<file path="config.mk">
export PLATFORM = asap7
export DESIGN_NAME = tpu_sequencer
export DESIGN_NICKNAME = d
export VERILOG_FILES = /design/src/rtl/tpu_sequencer.sv
export SDC_FILE = /design/constraint.sdc
export NUM_CORES = 1
export LEC_CHECK = 0
export ABC_AREA = 1
export BUFFER_PORTS_ARGS = -buffer_cell BUFx2_ASAP7_75t_R
export CAP_MARGIN = 10
export CORE_MARGIN = 1.5
export CORE_UTILIZATION = 30
export CORNER = TC
export DETAILED_ROUTE_END_ITERATION = 10
export HOLD_SLACK_MARGIN = 8.0
export SKIP_CTS_REPAIR_TIMING = 1
export SLEW_MARGIN = 30
export SYNTH_ARGS = -nofsm -noshare
export SYNTH_HDL_FRONTEND = slang
export SYNTH_SLANG_ARGS = --single-unit
export TNS_END_PERCENT = 20
</file>
<file path="constraint.sdc">
# times in ps, capacitances in fF
create_clock -name clk -period 250 [get_ports clk]
set_input_delay 12.5 -clock clk [delete_from_list [all_inputs] [get_ports clk]]
set_output_delay 12.5 -clock clk [all_outputs]
set_load 0.5 [all_outputs]
</file>
<file path="src/rtl/tpu_sequencer.sv">
// tpu_sequencer: top-level run controller for the tiny TPU datapath.
// Sequence: IDLE -> CLEAR (init pulse) -> LOAD (serial x/y bits into core)
// -> COMPUTE (fixed wait) -> DRAIN (capture core_z stream) -> DONE -> IDLE.
// Optional drain watchdog: define TPU_SEQ_WDOG_EN to enable it; otherwise
// DRAIN waits forever for tx_ready and err stays 0.
// Handshake: host_x/host_y are consumed on every cycle host_rdy=1 (no host
// backpressure); core_z is consumed on every DRAIN cycle with tx_ready=1 and
// reappears one cycle later on res_bit qualified by res_valid.
module tpu_sequencer #(
  parameter int D_W            = 8,
  parameter int N              = 2,
  parameter int WORD           = 8,
  parameter int COMPUTE_CYCLES = 6,
  parameter int TIMEOUT        = 255
) (
  input  logic       clk,
  input  logic       rst,
  input  logic       start,
  input  logic       abort,
  input  logic       host_x,
  input  logic       host_y,
  output logic       host_rdy,
  output logic       core_x,
  output logic       core_y,
  output logic       load_en,
  output logic       init,
  input  logic       core_z,
  input  logic       tx_ready,
  output logic       res_bit,
  output logic       res_valid,
  output logic       busy,
  output logic       done,
  output logic       err,
  output logic [2:0] state_dbg
);

  localparam int LOAD_BITS = N * N * WORD;
  localparam int OUT_BITS  = N * N * 2 * D_W;

  function automatic int max2(input int a, input int b);
    return (a > b) ? a : b;
  endfunction

  localparam int CNT_MAX = max2(max2(LOAD_BITS, OUT_BITS), max2(COMPUTE_CYCLES, TIMEOUT));
  localparam int CNT_W   = $clog2(CNT_MAX) + 1;

  // Terminal counts: every exit is an equality on the last count value.
  localparam logic [CNT_W-1:0] LOAD_LAST = CNT_W'(LOAD_BITS - 1);
  localparam logic [CNT_W-1:0] COMP_LAST = CNT_W'(COMPUTE_CYCLES - 1);
  localparam logic [CNT_W-1:0] OUT_LAST  = CNT_W'(OUT_BITS - 1);
  localparam logic [CNT_W-1:0] CNT_ONE   = CNT_W'(1);

  typedef enum logic [2:0] {
    S_IDLE    = 3'd0,
    S_CLEAR   = 3'd1,
    S_LOAD    = 3'd2,
    S_COMPUTE = 3'd3,
    S_DRAIN   = 3'd4,
    S_DONE    = 3'd5
  } state_t;

  state_t           state;
  logic [CNT_W-1:0] cnt;

`ifdef TPU_SEQ_WDOG_EN
  localparam logic [CNT_W-1:0] WD_LAST = CNT_W'(TIMEOUT - 1);
  logic [CNT_W-1:0] wd_cnt;
`endif

  assign state_dbg = state;

  // Host bit streams reach the core only while loading, with no added latency.
  assign core_x = (state == S_LOAD) & host_x;
  assign core_y = (state == S_LOAD) & host_y;

  // Run FSM; every control output is registered alongside the state.
  always_ff @(posedge clk or negedge rst) begin
    if (!rst) begin
      state     <= S_IDLE;
      cnt       <= '0;
      host_rdy  <= 1'b0;
      load_en   <= 1'b0;
      init      <= 1'b0;
      res_bit   <= 1'b0;
      res_valid <= 1'b0;
      busy      <= 1'b0;
      done      <= 1'b0;
      err       <= 1'b0;
`ifdef TPU_SEQ_WDOG_EN
      wd_cnt    <= '0;
`endif
    end else if (abort && (state != S_IDLE)) begin
      state     <= S_IDLE;
      cnt       <= '0;
      host_rdy  <= 1'b0;
      load_en   <= 1'b0;
      init      <= 1'b0;
      res_valid <= 1'b0;
      busy      <= 1'b0;
      done      <= 1'b0;
      err       <= 1'b0;
    end else begin
      init      <= 1'b0;
      done      <= 1'b0;
      err       <= 1'b0;
      res_valid <= 1'b0;
      case (state)
        S_IDLE: begin
          // abort alongside start keeps the sequencer idle
          if (start && !abort) begin
            state <= S_CLEAR;
            cnt   <= '0;
            init  <= 1'b1;
            busy  <= 1'b1;
          end
        end
        S_CLEAR: begin
          state    <= S_LOAD;
          cnt      <= '0;
          load_en  <= 1'b1;
          host_rdy <= 1'b1;
        end
        S_LOAD: begin
          if (cnt == LOAD_LAST) begin
            state    <= S_COMPUTE;
            cnt      <= '0;
            load_en  <= 1'b0;
            host_rdy <= 1'b0;
          end else begin
            cnt <= cnt + CNT_ONE;
          end
        end
        S_COMPUTE: begin
          if (cnt == COMP_LAST) begin
            state <= S_DRAIN;
            cnt   <= '0;
`ifdef TPU_SEQ_WDOG_EN
            wd_cnt <= '0;
`endif
          end else begin
            cnt <= cnt + CNT_ONE;
          end
        end
        S_DRAIN: begin
          if (tx_ready) begin
            res_bit   <= core_z;
            res_valid <= 1'b1;
`ifdef TPU_SEQ_WDOG_EN
            wd_cnt    <= '0;
`endif
            if (cnt == OUT_LAST) begin
              state <= S_DONE;
              cnt   <= '0;
              done  <= 1'b1;
            end else begin
              cnt <= cnt + CNT_ONE;
            end
          end
`ifdef TPU_SEQ_WDOG_EN
          else if (wd_cnt == WD_LAST) begin
            state <= S_IDLE;
            cnt   <= '0;
            busy  <= 1'b0;
            err   <= 1'b1;
          end else begin
            wd_cnt <= wd_cnt + CNT_ONE;
          end
`endif
        end
        S_DONE: begin
          state <= S_IDLE;
          cnt   <= '0;
          busy  <= 1'b0;
        end
        default: begin
          state    <= S_IDLE;
          cnt      <= '0;
          load_en  <= 1'b0;
          host_rdy <= 1'b0;
          busy     <= 1'b0;
        end
      endcase
    end
  end

endmodule

</file>
# After elaboration in Yosys (flattened, before gate mapping)
# Cells that the tools add are included.
[totals]
regBits = 18
input_bits = 8
output_inout_bits = 13
[classes]
addsub = 1
n_eq_ne = 15
mux = 30
n_bitwise = 3
reduce_logical = 12
[op_table]
columns = ["operator", "n"]
rows = [
  ["9-bit two-way mux", 6],
  ["9-bit one-hot mux with 4 select lines", 1],
  ["3-bit two-way mux", 6],
  ["3-bit one-hot mux with 5 select lines", 1],
  ["1-bit two-way mux", 14],
  ["3-bit inequality test (second input constant)", 4],
  ["9-bit by 1-bit adder with 9-bit output (second input constant)", 1],
  ["9-bit by 3-bit equality test with 1-bit output (second input constant)", 1],
  ["9-bit by 5-bit equality test with 1-bit output (second input constant)", 1],
  ["9-bit by 6-bit equality test with 1-bit output (second input constant)", 1],
  ["4-bit OR reduction", 2],
  ["3-bit by 2-bit equality test with 1-bit output (second input constant)", 2],
  ["3-bit equality test (second input constant)", 2],
  ["2-bit AND reduction", 3],
  ["5-bit AND reduction", 1],
  ["2-bit by 1-bit inequality test with 1-bit output (second input constant)", 2],
  ["3-bit by 1-bit equality test with 1-bit output (second input constant)", 1],
  ["3-bit logical NOT", 1],
  ["3-bit by 1-bit inequality test with 1-bit output (second input constant)", 1],
  ["1-bit one-hot mux with 3 select lines", 1],
  ["3-bit AND reduction", 1],
  ["3-bit nonzero test", 1],
  ["1-bit bitwise AND", 2],
  ["1-bit logical AND", 2],
  ["3 further kinds", 3],
]

# Depth between registers and ports, before layout
# Gate-level depths: netlist of the first run.
[depth]
depth_word = 5
ltp_mapped = 8
depth_no_buf = 8

# Worst setup path before layout of the first run
# Ideal clock, no wire load.
[synth_path]
path_kind = "register to register"
from = "register state[1], in the netlist state_dbg[1]"
to = "register cnt[1]"
setup_ps = 18.9
arrival_ps = 259.5
slack_ps = -28.5
path_stages_with_launch = 8
path_cell_list = "DFFASRHQNx1 NAND2x2 NOR2x2 NAND2x2 OAI21x1 NOR2x2 AO21x2 NOR2x2"
[synth_via]
elab_chain_cells = 4
elab_cells_between_ends = 11
cone_classes = "eq/ne: 5; mux: 2; reduce/logical: 4"
[synth_rtl]
columns = ["element", "line", "source"]
rows = [
  ["start: declaration", "62", "state_t state;"],
  ["start signal: assignment", "79", "state <= S_IDLE;"],
  ["start signal: assignment", "93", "state <= S_IDLE;"],
  ["start signal: assignment", "111", "state <= S_CLEAR;"],
  ["3-bit nonzero test", "92", "end else if (abort && (state != S_IDLE)) begin"],
  ["1-bit logical AND", "92", ""],
  ["3-bit inequality test (no source line)", "n/a", ""],
  ["2-bit AND reduction (no source line)", "n/a", ""],
  ["end signal: assignment", "130", "cnt <= cnt + CNT_ONE;"],
  ["end signal: assignment", "141", "cnt <= cnt + CNT_ONE;"],
  ["end signal: assignment", "156", "cnt <= cnt + CNT_ONE;"],
  ["end: declaration", "63", "logic [CNT_W-1:0] cnt;"],
]
# Parallel ways exist; a longest one is shown, timed or not.
# A chain may end at the register's enable or synchronous reset.

# Final worst setup path of the first run
[layout_path]
from = "register state[0], in the netlist state_dbg[0]"
to = "register cnt[2]"
# The elaborated chain is that of the path after synthesis.

==> results of run 1 <==
==> kinds of logic (layout without fill, tap and decap cells) <==
family / after synthesis / in the layout / synth area share
simple gates: 65 / 65 / 0.355
compound gates: 31 / 31 / 0.175
buf+inv: 29 / 95 / 0.0787
flops: 18 / 18 / 0.354
xor+xnor: 4 / 4 / 0.0333
other cells: 2 / 19 / 0.00454
==> worst max-delay path by stage <==
| stage | end | cells past startpoint |
|---|---|---|
| after floorplan | state_dbg[0] | 7 |
| after global placement | cnt[2] | 7 |
| after detailed placement | cnt[2] | 7 |
| after CTS | cnt[2] | 7 |
| after global routing | cnt[2] | 7 |
| final | cnt[2] | 7 |
==> worst max-delay path, stage by stage, from the launching register on <==
cell,delay (ps)
DFFASRHQNx1,86
NAND2x2,34
BUFx3,25
NOR3x1,12
AOI21x1,26
AND2x2,29
OAI21x1,19
OAI21x1,16
==> metal layers <==
layer	wire [µm]	GRT usage	vias up
M5	16	0.0183	0
M4	15	0.00953	16
M1	-	-	617
M7	0	0	-
M3	182	0.0755	35
M6	0	0	0
M2	163	0.0901	786
==> per-stage QoR <==
stage,TNS [ps],area (µm²)
global placement,-62.3,26.2
finish,-74.9,27.3
floorplan,-121,20.0
global route,-203,27.3
detailed placement,-89.5,26.2
CTS,-105,26.4
==> placed cells by master (no fill, tap or decap), types with 4 or more instances in the layout <==
cell,instances
AND3x1,9
AO21x1,6
AOI21x1,9
BUFx2,29
BUFx3,40
DFFASRHQNx1,18
INVx1,22
NAND2x1,16
NAND3x1,7
NOR2x1,15
NOR2x2,6
NOR3x1,4
OA21x2,4
OAI21x1,11
TIEHIx1,18
==> sequential cells by signal (all words and copies together) (netlist names) <==
register   flops
busy           1
res_valid      1
res_bit        1
load_en        1
done           1
state_dbg      3
cnt            9
init           1
==> cell usage after synthesis, drive strengths merged <==
cell type   n
INV        25
NOR2       21
NAND2      19
DFFASRHQN  18
OAI21      11
AND3        9
AOI21       9
AO21        7
NAND3       7
BUF         4
NOR3        4
OA21        4
OR3         3
XOR2        3
AND2        1
OR2         1
TIEHI       1
TIELO       1
XNOR2       1
==> layout make-up <==
cell class	instances	area [µm²]	share of cell area
flip-flops and latches	18	6.82	0.250
well taps	58	1.69	0.0620
repair buffers	67	5.54	0.203
tie cells	19	0.831	0.0305
multi-input cells	100	11.0	0.404
clock buffers	3	0.219	0.00802
inverters	25	1.15	0.0422
==> power by group through the flow <==
stage               registers [W]  clock network, W  logic [W]
finish                   0.000100         0.0000392   0.000325
CTS                      0.000101         0.0000394   0.000321
global route             0.000102         0.0000425   0.000343
detailed placement       0.000103                 0   0.000320
floorplan               0.0000986                 0   0.000213
global placement         0.000103                 0   0.000320
==> results.md, run 1 <==
* P_int at between 0.0002 and 0.0003 W
* Hold Slack at 13.8 ps
* Number of fill cells at 327
* R2R cell count at 7
* Die Ht at 11.0 µm
* Vias in the first global route at 1,449
* Core region area at ~63 µm²
* RSZ-0062 raised after global routing: true
* Crit path launch: state_dbg[0]
* H-tree depth at 1
* Crit start category: flip-flop
* Area Overhead vs Synth at 41.5%
* Post-synth top area share at 0.354
* Register bit total from synthesis at 18
* CTS tree: done
* Unique masters post-synth at 26
* Share of cells above drive strength 1 at 0.401
* Final WS setup at -14.1 ps
* Synthesized area at 19.3 µm²
* DRT Pass-1 Iters at 2
* Hold Crit Endpoint: init
* Maximum VDD drop at 0.00449 V
* Routed Antenna Nets at 0
* Area contributors post-synth: DFFASRHQNx1, NAND2x1, NOR2x1
* Failing checks: negative setup slack
* DR iter-0 viols at 32
* Synth area leader: DFFASRHQNx1
* Skew final at ~3.5 ps
* Sw frac at 0.454
* Drt wl/cell at 1.30 µm
* Worst-path clk slew at 31 ps
* Worst min path class: input port to flip-flop
* Setup crit end kind: flip-flop
* Final Core Density at 0.436
* Root Buffer Master: BUFx2
* Max Cap Violations at 0
* Seq/Total Area, Yosys at 0.354
* Slew Viols, Final at 0
* Reg-to-Reg End: cnt[2]
* Row count at 29
* Worst slack at placement at -16.0 ps
* Die Wd at 11.0 µm
* Starting density of the core at 0.308
* WS Path Type: flip-flop to flip-flop
* Worst-path maximum fanout at 5
* Number of port buffers at 19
* Fin cells at 290
* Status: finished with violations
* R2r setup slk at -14 ps
* Total GRT Usage at 0.0397
* Critical hold path startpoint: start
* GPL Wtd Cong at 0.509
* Slew headroom at 0.741
* I/O pins at 21
* Period utilization at 1.06
* Net count, final at 242
* Global-route wire length before repair at between 600 and 700 µm
* Final wirelength at 378 µm
* PD cells at 17,000 mW/mm²
* Max frequency at 3.79 GHz
* Seq pwr share at 0.216
* Total power at between 0.0004 and 0.0005 W
* Clock power share at 0.084
* Largest net degree at the start of global routing at 19
* Grt total ovfl at 0
* Clock Latency Late Sink at 45 ps
* Post-synthesis average cell area at 0.129 µm²
* Worst endpoint required time at 279 ps
* Tightest Pin Transition at 82.8 ps
* CP Data Arrival Time at roughly 290 ps
* Comb power frac at 0.700
* Hold Path Cell Cnt at 4
* Pleak at between 20 and 25 nW
* Reg2reg start: state_dbg[0]
* Ant. Diodes at 0
* Placed cells at approximately 280
* Vias at 1,454
* Die Area at 121 µm²
* # setup viols final at 8
* Vias per inst at about 5
* Period minus WS final at 264 ps
* Mapped Cells at around 150
* Bufs on Longest Clock Path at 2
* Remaining DRCs at 0
* Sink Count at 18
* Final Hold Vio Count at 0
* Ys Warns at 1
* CTS Buf Count at 3
* P_sw at 0.000211 W
* Dpl hpwl at roughly 310 µm
(Power assumes the default switching activity.)
==> run 2, diff against run 1 <==
==> constraint.sdc (replaced) <==
# times in ps, capacitances in fF
create_clock -name clk -period 330 [get_ports clk]
set_input_delay 16.5 -clock clk [delete_from_list [all_inputs] [get_ports clk]]
set_output_delay 16.5 -clock clk [all_outputs]
set_load 0.5 [all_outputs]
==> results.md, run 2 (synthesis gave the netlist of run 1 again) <==
* Final Hold Vio Count at 0 (unchanged)
* Final WS setup at 37.0 ps (+51.1 ps)
* # setup viols final at 0 (-8)
* CP Data Arrival Time at 321 ps (+29 ps)
* Die Wd at 11.0 µm (unchanged)
* RSZ-0062 raised after global routing: false
* Clock Latency Late Sink at 46 ps (about the same)
* Area Overhead vs Synth at 23.8%
* Worst min path class: input port to flip-flop
* Combined area of the multi-input logic cells at 10.8 µm² (-1.6%)
* Worst-path clk slew at 34 ps (+3 ps)
* Worst slack at placement at 34.5 ps (+50.6 ps)
* Setup_tns at 0 ps (+74.9 ps)
* Global-route wire length before repair at 564 µm (-9.2%)
* DRT Pass-1 Iters at 2 (unchanged)
* Maximum VDD drop at 0.00239 V (-47%)
* Crit-path cells: NAND3x1 > NOR2x1 > AOI21x1 > AND2x2 > OAI21x1 > OAI21x1
* Grt total ovfl at 0 (unchanged)
* Slew headroom at 0.723 (-0.0185)
* Starting density of the core at 0.308 (unchanged)
* Drt wl/cell at 1.33 µm (+2.2%)
* Largest register FFs at 9 (unchanged)
* Most common cell after layout, fill and taps aside: BUFx2
* FF/Latch Area at 6.82 µm² (unchanged)
* Vias per inst at 5.30 (+5.7%)
* Crit-path leading delay family: simple AND/OR/NAND/NOR gates
* Sink Count at 18 (unchanged)
* CTS Buf Count at 3 (unchanged)
* Root Buffer Master: BUFx2
* Total power at 0.000302 W (-35%)
* R2R cell count at 6 (-1)
* Setup crit end kind: flip-flop
* Number of fill cells at 326 (-0.31%)
* CTS tree: done
* Hold Slack at 16.3 ps (+2.53 ps)
* Die Ht at 11.0 µm (unchanged)
* Routed Antenna Nets at 0 (unchanged)
* Final wirelength at 337 µm (-11%)
* PD cells at 12,700 mW/mm² (-26%)
* Stages on worst setup path at 6 (-1)
* WS Path Type: flip-flop to flip-flop
* Remaining DRCs at 0 (unchanged)
* Largest net degree at the start of global routing at 19 (unchanged)
* Max Cap Violations at 0 (unchanged)
* Top reg by flops: cnt
* Row count at 29 (unchanged)
* WP buf/inv at 0 (-1)
* Worst endpoint required time at 358 ps (+80 ps)
* Vias in the first global route at 1,256 (-13%)
* Ant. Diodes at 0 (unchanged)
* Slew Viols, Final at 0 (unchanged)
* Share of cells above drive strength 1 at 0.267 (-0.134)
* Bufs on Longest Clock Path at 2 (unchanged)
* Max frequency at 3.41 GHz (-9.9%)
* Skew final at 4.30 ps (+0.769 ps)
* DR iter-0 viols at 14 (-56%)
* Die Area at 121 µm² (unchanged)
* Crit-path max cell delay at 99 ps (+12 ps)
* Critical path's slowest cell: DFFASRHQNx1
* Final Core Density at 0.381 (-0.0545)
* Worst path most repeated cell: OAI21x1
* Worst-path maximum fanout at 7 (+2)
* Vias at 1,341 (-7.8%)
* Highest-count cells in the layout ignoring fill and taps: BUFx2, INVx1, DFFASRHQNx1, TIEHIx1
* Hold Path Cell Cnt at 4 (unchanged)
* Dpl hpwl at 278 µm (-11%)
* Tightest Pin Transition at 88.7 ps (+5.91 ps)
* Net count, final at 204 (-16%)
* Number of port buffers at 19 (unchanged)
* Pleak at 16.1 nW (-28%)
* GPL Wtd Cong at 0.491 (-3.6%)
* Crit start category: flip-flop
* Core region area at 62.6 µm² (unchanged)
* Period minus WS final at 293 ps (+28.9 ps)
* Total GRT Usage at 0.0361 (-0.00363)
* Status: completed
* H-tree depth at 1 (unchanged)
* I/O pins at 21 (unchanged)
* Period utilization at 0.888 (-0.168)
==> run 2: layer usage <==
| metal | up-vias | GRT usage | wire length [µm] |
|---|---|---|---|
| M4 | 16 | 0.0115 | 20 |
| M5 | 0 | 0.0149 | 13 |
| M1 | 542 | - | - |
| M6 | 0 | 0 | 0 |
| M2 | 731 | 0.0800 | 137 |
| M3 | 52 | 0.0692 | 165 |
| M7 | - | 0 | 0 |
==> run 2: report_power, final <==
group	internal, W	switching [W]
Combinational	0.0000723	0.000108
Sequential	0.0000637	0.0000179
Clock	0.0000195	0.0000207
==> run 2: worst paths after layout <==
check | startpoint | endpoint | slack (ps)
worst max register to register | state_dbg[2] | cnt[6] | 37
worst max-delay path | state_dbg[2] | cnt[6] | 37
min in group asynchronous | rst | res_valid | 20
worst min-delay path | tx_ready | res_valid | 16
max in group asynchronous | rst | state_dbg[2] | 286
worst min register to register | busy | busy | 67
==> run 2: final cells by class <==
cell class,instances,area share
clock buffer,4,0.0165
inverter,25,0.0476
multi-input combinational,100,0.454
sequential,18,0.286
tap,58,0.0709
tie,19,0.0348
timing repair buffer,29,0.0898
==> run 2: worst reg2reg max path, stage delays in order, from the launching register on <==
cell and delay, ps:
DFFASRHQNx1 99, NAND3x1 43, NOR2x1 27, AOI21x1 38, AND2x2 35, OAI21x1 20, OAI21x1 16
==> run 2: per-stage QoR <==
stage | cells | cell area (µm²)
floorplan | 166 | 20.0
global placement | 241 | 22.9
detailed placement | 241 | 22.9
CTS | 245 | 23.3
global route | 253 | 23.9
finish | 253 | 23.9
==> run 3, diff against run 2 <==
--- a/config.mk
+++ b/config.mk
@@ -5,7 +5,6 @@
 export SDC_FILE = /design/constraint.sdc
 export NUM_CORES = 1
 export LEC_CHECK = 0
-export ABC_AREA = 1
 export BUFFER_PORTS_ARGS = -buffer_cell BUFx2_ASAP7_75t_R
 export CAP_MARGIN = 10
 export CORE_MARGIN = 1.5
==> results.md, run 3 <==
* Status: completed
* Worst min path class: input port to flip-flop
* Crit start category: flip-flop
* Fin cells at 225 (-11%)
* Synth async-reset ratio at 1.00 (unchanged)
* Global-route wire length before repair at 527 µm (-6.6%)
* Final Core Density at 0.405 (+0.0236)
* Area contributors post-synth: DFFASRHQNx1, AO21x1, AND2x2
* DR iter-0 viols at 7 (-7)
* Worst endpoint required time at 360 ps (+2 ps)
* Die Area at 108 µm² (-11%)
* Most common cell after layout, fill and taps aside: BUFx2
* Largest family of logic cells by synthesized area: simple AND/OR/NAND/NOR gates
* Crit-path leading delay family: simple AND/OR/NAND/NOR gates
* Max frequency at 3.35 GHz (-1.8%)
* Crit-path max cell delay at 81 ps (-18 ps)
* Comb power frac at 0.563 (-0.034)
* Total GRT Usage at 0.0368 (+0.000740)
* Core region area at 51.6 µm² (-18%)
* Seq pwr share at 0.284 (+0.014)
* Synth area leader: DFFASRHQNx1
* Number of fill cells at 267 (-18%)
* Number of port buffers at 19 (unchanged)
* Maximum VDD drop at 0.00266 V (+11%)
* WS Path Type: flip-flop to flip-flop
* Ys Warns at 1 (unchanged)
* Ant. Diodes at 0 (unchanged)
* Slew headroom at 0.737 (+0.0140)
* Highest-count cells in the layout ignoring fill and taps: BUFx2, INVx1, DFFASRHQNx1, TIEHIx1, AO21x1
* H-tree depth at 1 (unchanged)
* Seq/Total Area, Yosys at 0.418 (+0.0642)
* Final WS setup at 31.6 ps (-5.45 ps)
* Post-synthesis average cell area at 0.129 µm² (about the same)
* P_sw at 0.000106 W (-28%)
* PD cells at 12,500 mW/mm² (-1.1%)
* # setup viols final at 0 (unchanged)
* Dpl hpwl at 257 µm (-7.5%)
* Slew Viols, Final at 0 (unchanged)
* Drt wl/cell at 1.45 µm (+8.8%)
* Mapped Cells at 126 (-15%)
* GPL Wtd Cong at 0.494 (+0.51%)
* Max Cap Violations at 0 (unchanged)
* Net count, final at 182 (-11%)
* CTS tree: done
* Tightest Pin Transition at 84.2 ps (-4.49 ps)
* Die Wd at 10.4 µm (-5.8%)
* Root Buffer Master: BUFx2
* RSZ-0062 raised after global routing: false
* Most instantiated cells after synthesis: DFFASRHQNx1, INVx1, AO21x1
* Worst path most repeated cell: OR4x1
* Worst-path maximum fanout at 6 (-1)
* Top reg by flops: cnt
* Largest register FFs at 9 (unchanged)
* Compound-Gate Fraction of Synth Area at 0.168 (-0.00673)
* Final Hold Vio Count at 0 (unchanged)
* Pleak at 15.0 nW (-6.9%)
* Worst slack at placement at 40.4 ps (+5.90 ps)
* Sw frac at 0.405 (-0.0803)
* Period utilization at 0.904 (+0.0165)
* Synthesized area at 16.3 µm² (-15%)
* Largest net degree at the start of global routing at 19 (unchanged)
* Post-synth top area share at 0.418 (+0.0642)
* Clock Latency Late Sink at 46 ps (about the same)
* Clock power share at 0.153 (+0.020)
* WP buf/inv at 0 (unchanged)
* Die Ht at 10.4 µm (-5.8%)
* Share of cells above drive strength 1 at 0.358 (+0.0917)
* Period minus WS final at 298 ps (+5.45 ps)
* Bufs on Longest Clock Path at 2 (unchanged)
* Final wirelength at 326 µm (-3.3%)
* CP Data Arrival Time at 329 ps (+7 ps)
* Grt total ovfl at 0 (unchanged)
* I/O pins at 21 (unchanged)
* Total power at 0.000261 W (-13%)
* Critical path's slowest cell: DFFASRHQNx1
* XOR/XNOR share of the synthesized area at 0.0295 (-0.00379)
* Sink Count at 18 (unchanged)
* Vias at 1,262 (-5.9%)
* P_int at 0.000156 W (about the same)
* Commonest register cell after synthesis: DFFASRHQNx1
* DRT Pass-1 Iters at 2 (unchanged)
* Setup crit end kind: flip-flop
* Adder-cell share of the synthesized area at 0.00804 (+0.00804)
* Crit-path cells: OR3x2 > OR4x1 > OR4x1 > XOR2x2 > AND2x2
* Unique masters post-synth at 34 (+31%)
* CTS Buf Count at 3 (unchanged)
* Remaining DRCs at 0 (unchanged)
* Post-synthesis simple-gate area fraction at 0.278 (-0.0768)
* Vias per inst at 5.61 (+5.8%)
* Routed Antenna Nets at 0 (unchanged)
* Skew final at 3.51 ps (-0.789 ps)
* Vias in the first global route at 1,158 (-7.8%)
* Setup_tns at 0 ps (unchanged)
* Placed cells at 212 (-12%)
* Area Overhead vs Synth at 28.0%
* Starting density of the core at 0.316 (+0.00844)
* Worst-path clk slew at 32 ps (-2 ps)
* Register bit total from synthesis at 18 (unchanged)
* Row count at 26 (-10%)
## run 3: cell types whose count changed after synthesis, moves of 5 or more
cell | previous run | this run
AOI21x1 | 9 | 3
NAND2x1 | 17 | 4
OAI21x1 | 11 | 1
NOR2x1 | 17 | 7
INVx1 | 23 | 18
AO21x1 | 6 | 13
AND2x2 | 1 | 9
NAND3x1 | 7 | 1
## run 3: worst register-to-register path, stage by stage (launching register included)
cell	delay, ps
DFFASRHQNx1	81
OR3x2	51
OR4x1	50
OR4x1	46
XOR2x2	36
AND2x2	19
## run 3: cell families (layout without fill, tap and decap cells)
group	Yosys count	in the layout
and+or+nand+nor	48	48
AOI/OAI and AO/OA	27	27
buffers and inverters	27	57
DFF	18	18
xor gates and xnor gates	3	3
other	2	19
adders and majority gates	1	1
## run 3: worst paths after layout
path | end | slack, ps | start | cells past startpoint
worst max-delay path | cnt[8] | 32 | cnt[1] | 5
worst min-delay path | state_dbg[2] | 7 | abort | 3
worst max register to register | cnt[8] | 32 | cnt[1] | 5
worst min register to register | res_bit | 76 | res_bit | 2
max in group asynchronous | cnt[8] | 284 | rst | 4
min in group asynchronous | state_dbg[1] | 21 | rst | 4
## run 3: layout make-up
| cell class | count | area (µm²) | share of cell area |
|---|---|---|---|
| tap | 52 | 1.52 | 0.0726 |
| clock buffer | 4 | 0.394 | 0.0189 |
| sequential | 18 | 6.82 | 0.327 |
| tie | 19 | 0.831 | 0.0398 |
| multi-input combinational | 79 | 7.89 | 0.378 |
| timing repair buffer | 33 | 2.48 | 0.119 |
| inverter | 20 | 0.948 | 0.0454 |
## run 3: power groups by stage
stage,registers [W],clock network [W],logic [W]
after floorplan,0.0000750,0,0.000115
after global placement,0.0000757,0,0.000144
after detailed placement,0.0000758,0,0.000145
after CTS,0.0000741,0.0000410,0.000146
after global routing,0.0000748,0.0000424,0.000155
final,0.0000742,0.0000400,0.000147
## run 3: per-layer routing
layer | routed length (µm) | track usage | share of wire
M2 | 126 | 0.0788 | 0.39
M3 | 166 | 0.0761 | 0.51
M4 | 24 | 0.0140 | 0.074
M5 | 9 | 0.00879 | 0.028
M6 | 0 | 0 | 0
M7 | 0 | 0 | 0
## run 3: stage by stage
step	cell area (µm²)	hold slack [ps]
after global routing	20.9	8.35
final	20.9	7.37
after CTS	20.2	-26.3
after detailed placement	19.8	30.2
after global placement	19.8	30.0
after floorplan	17.1	-4.66
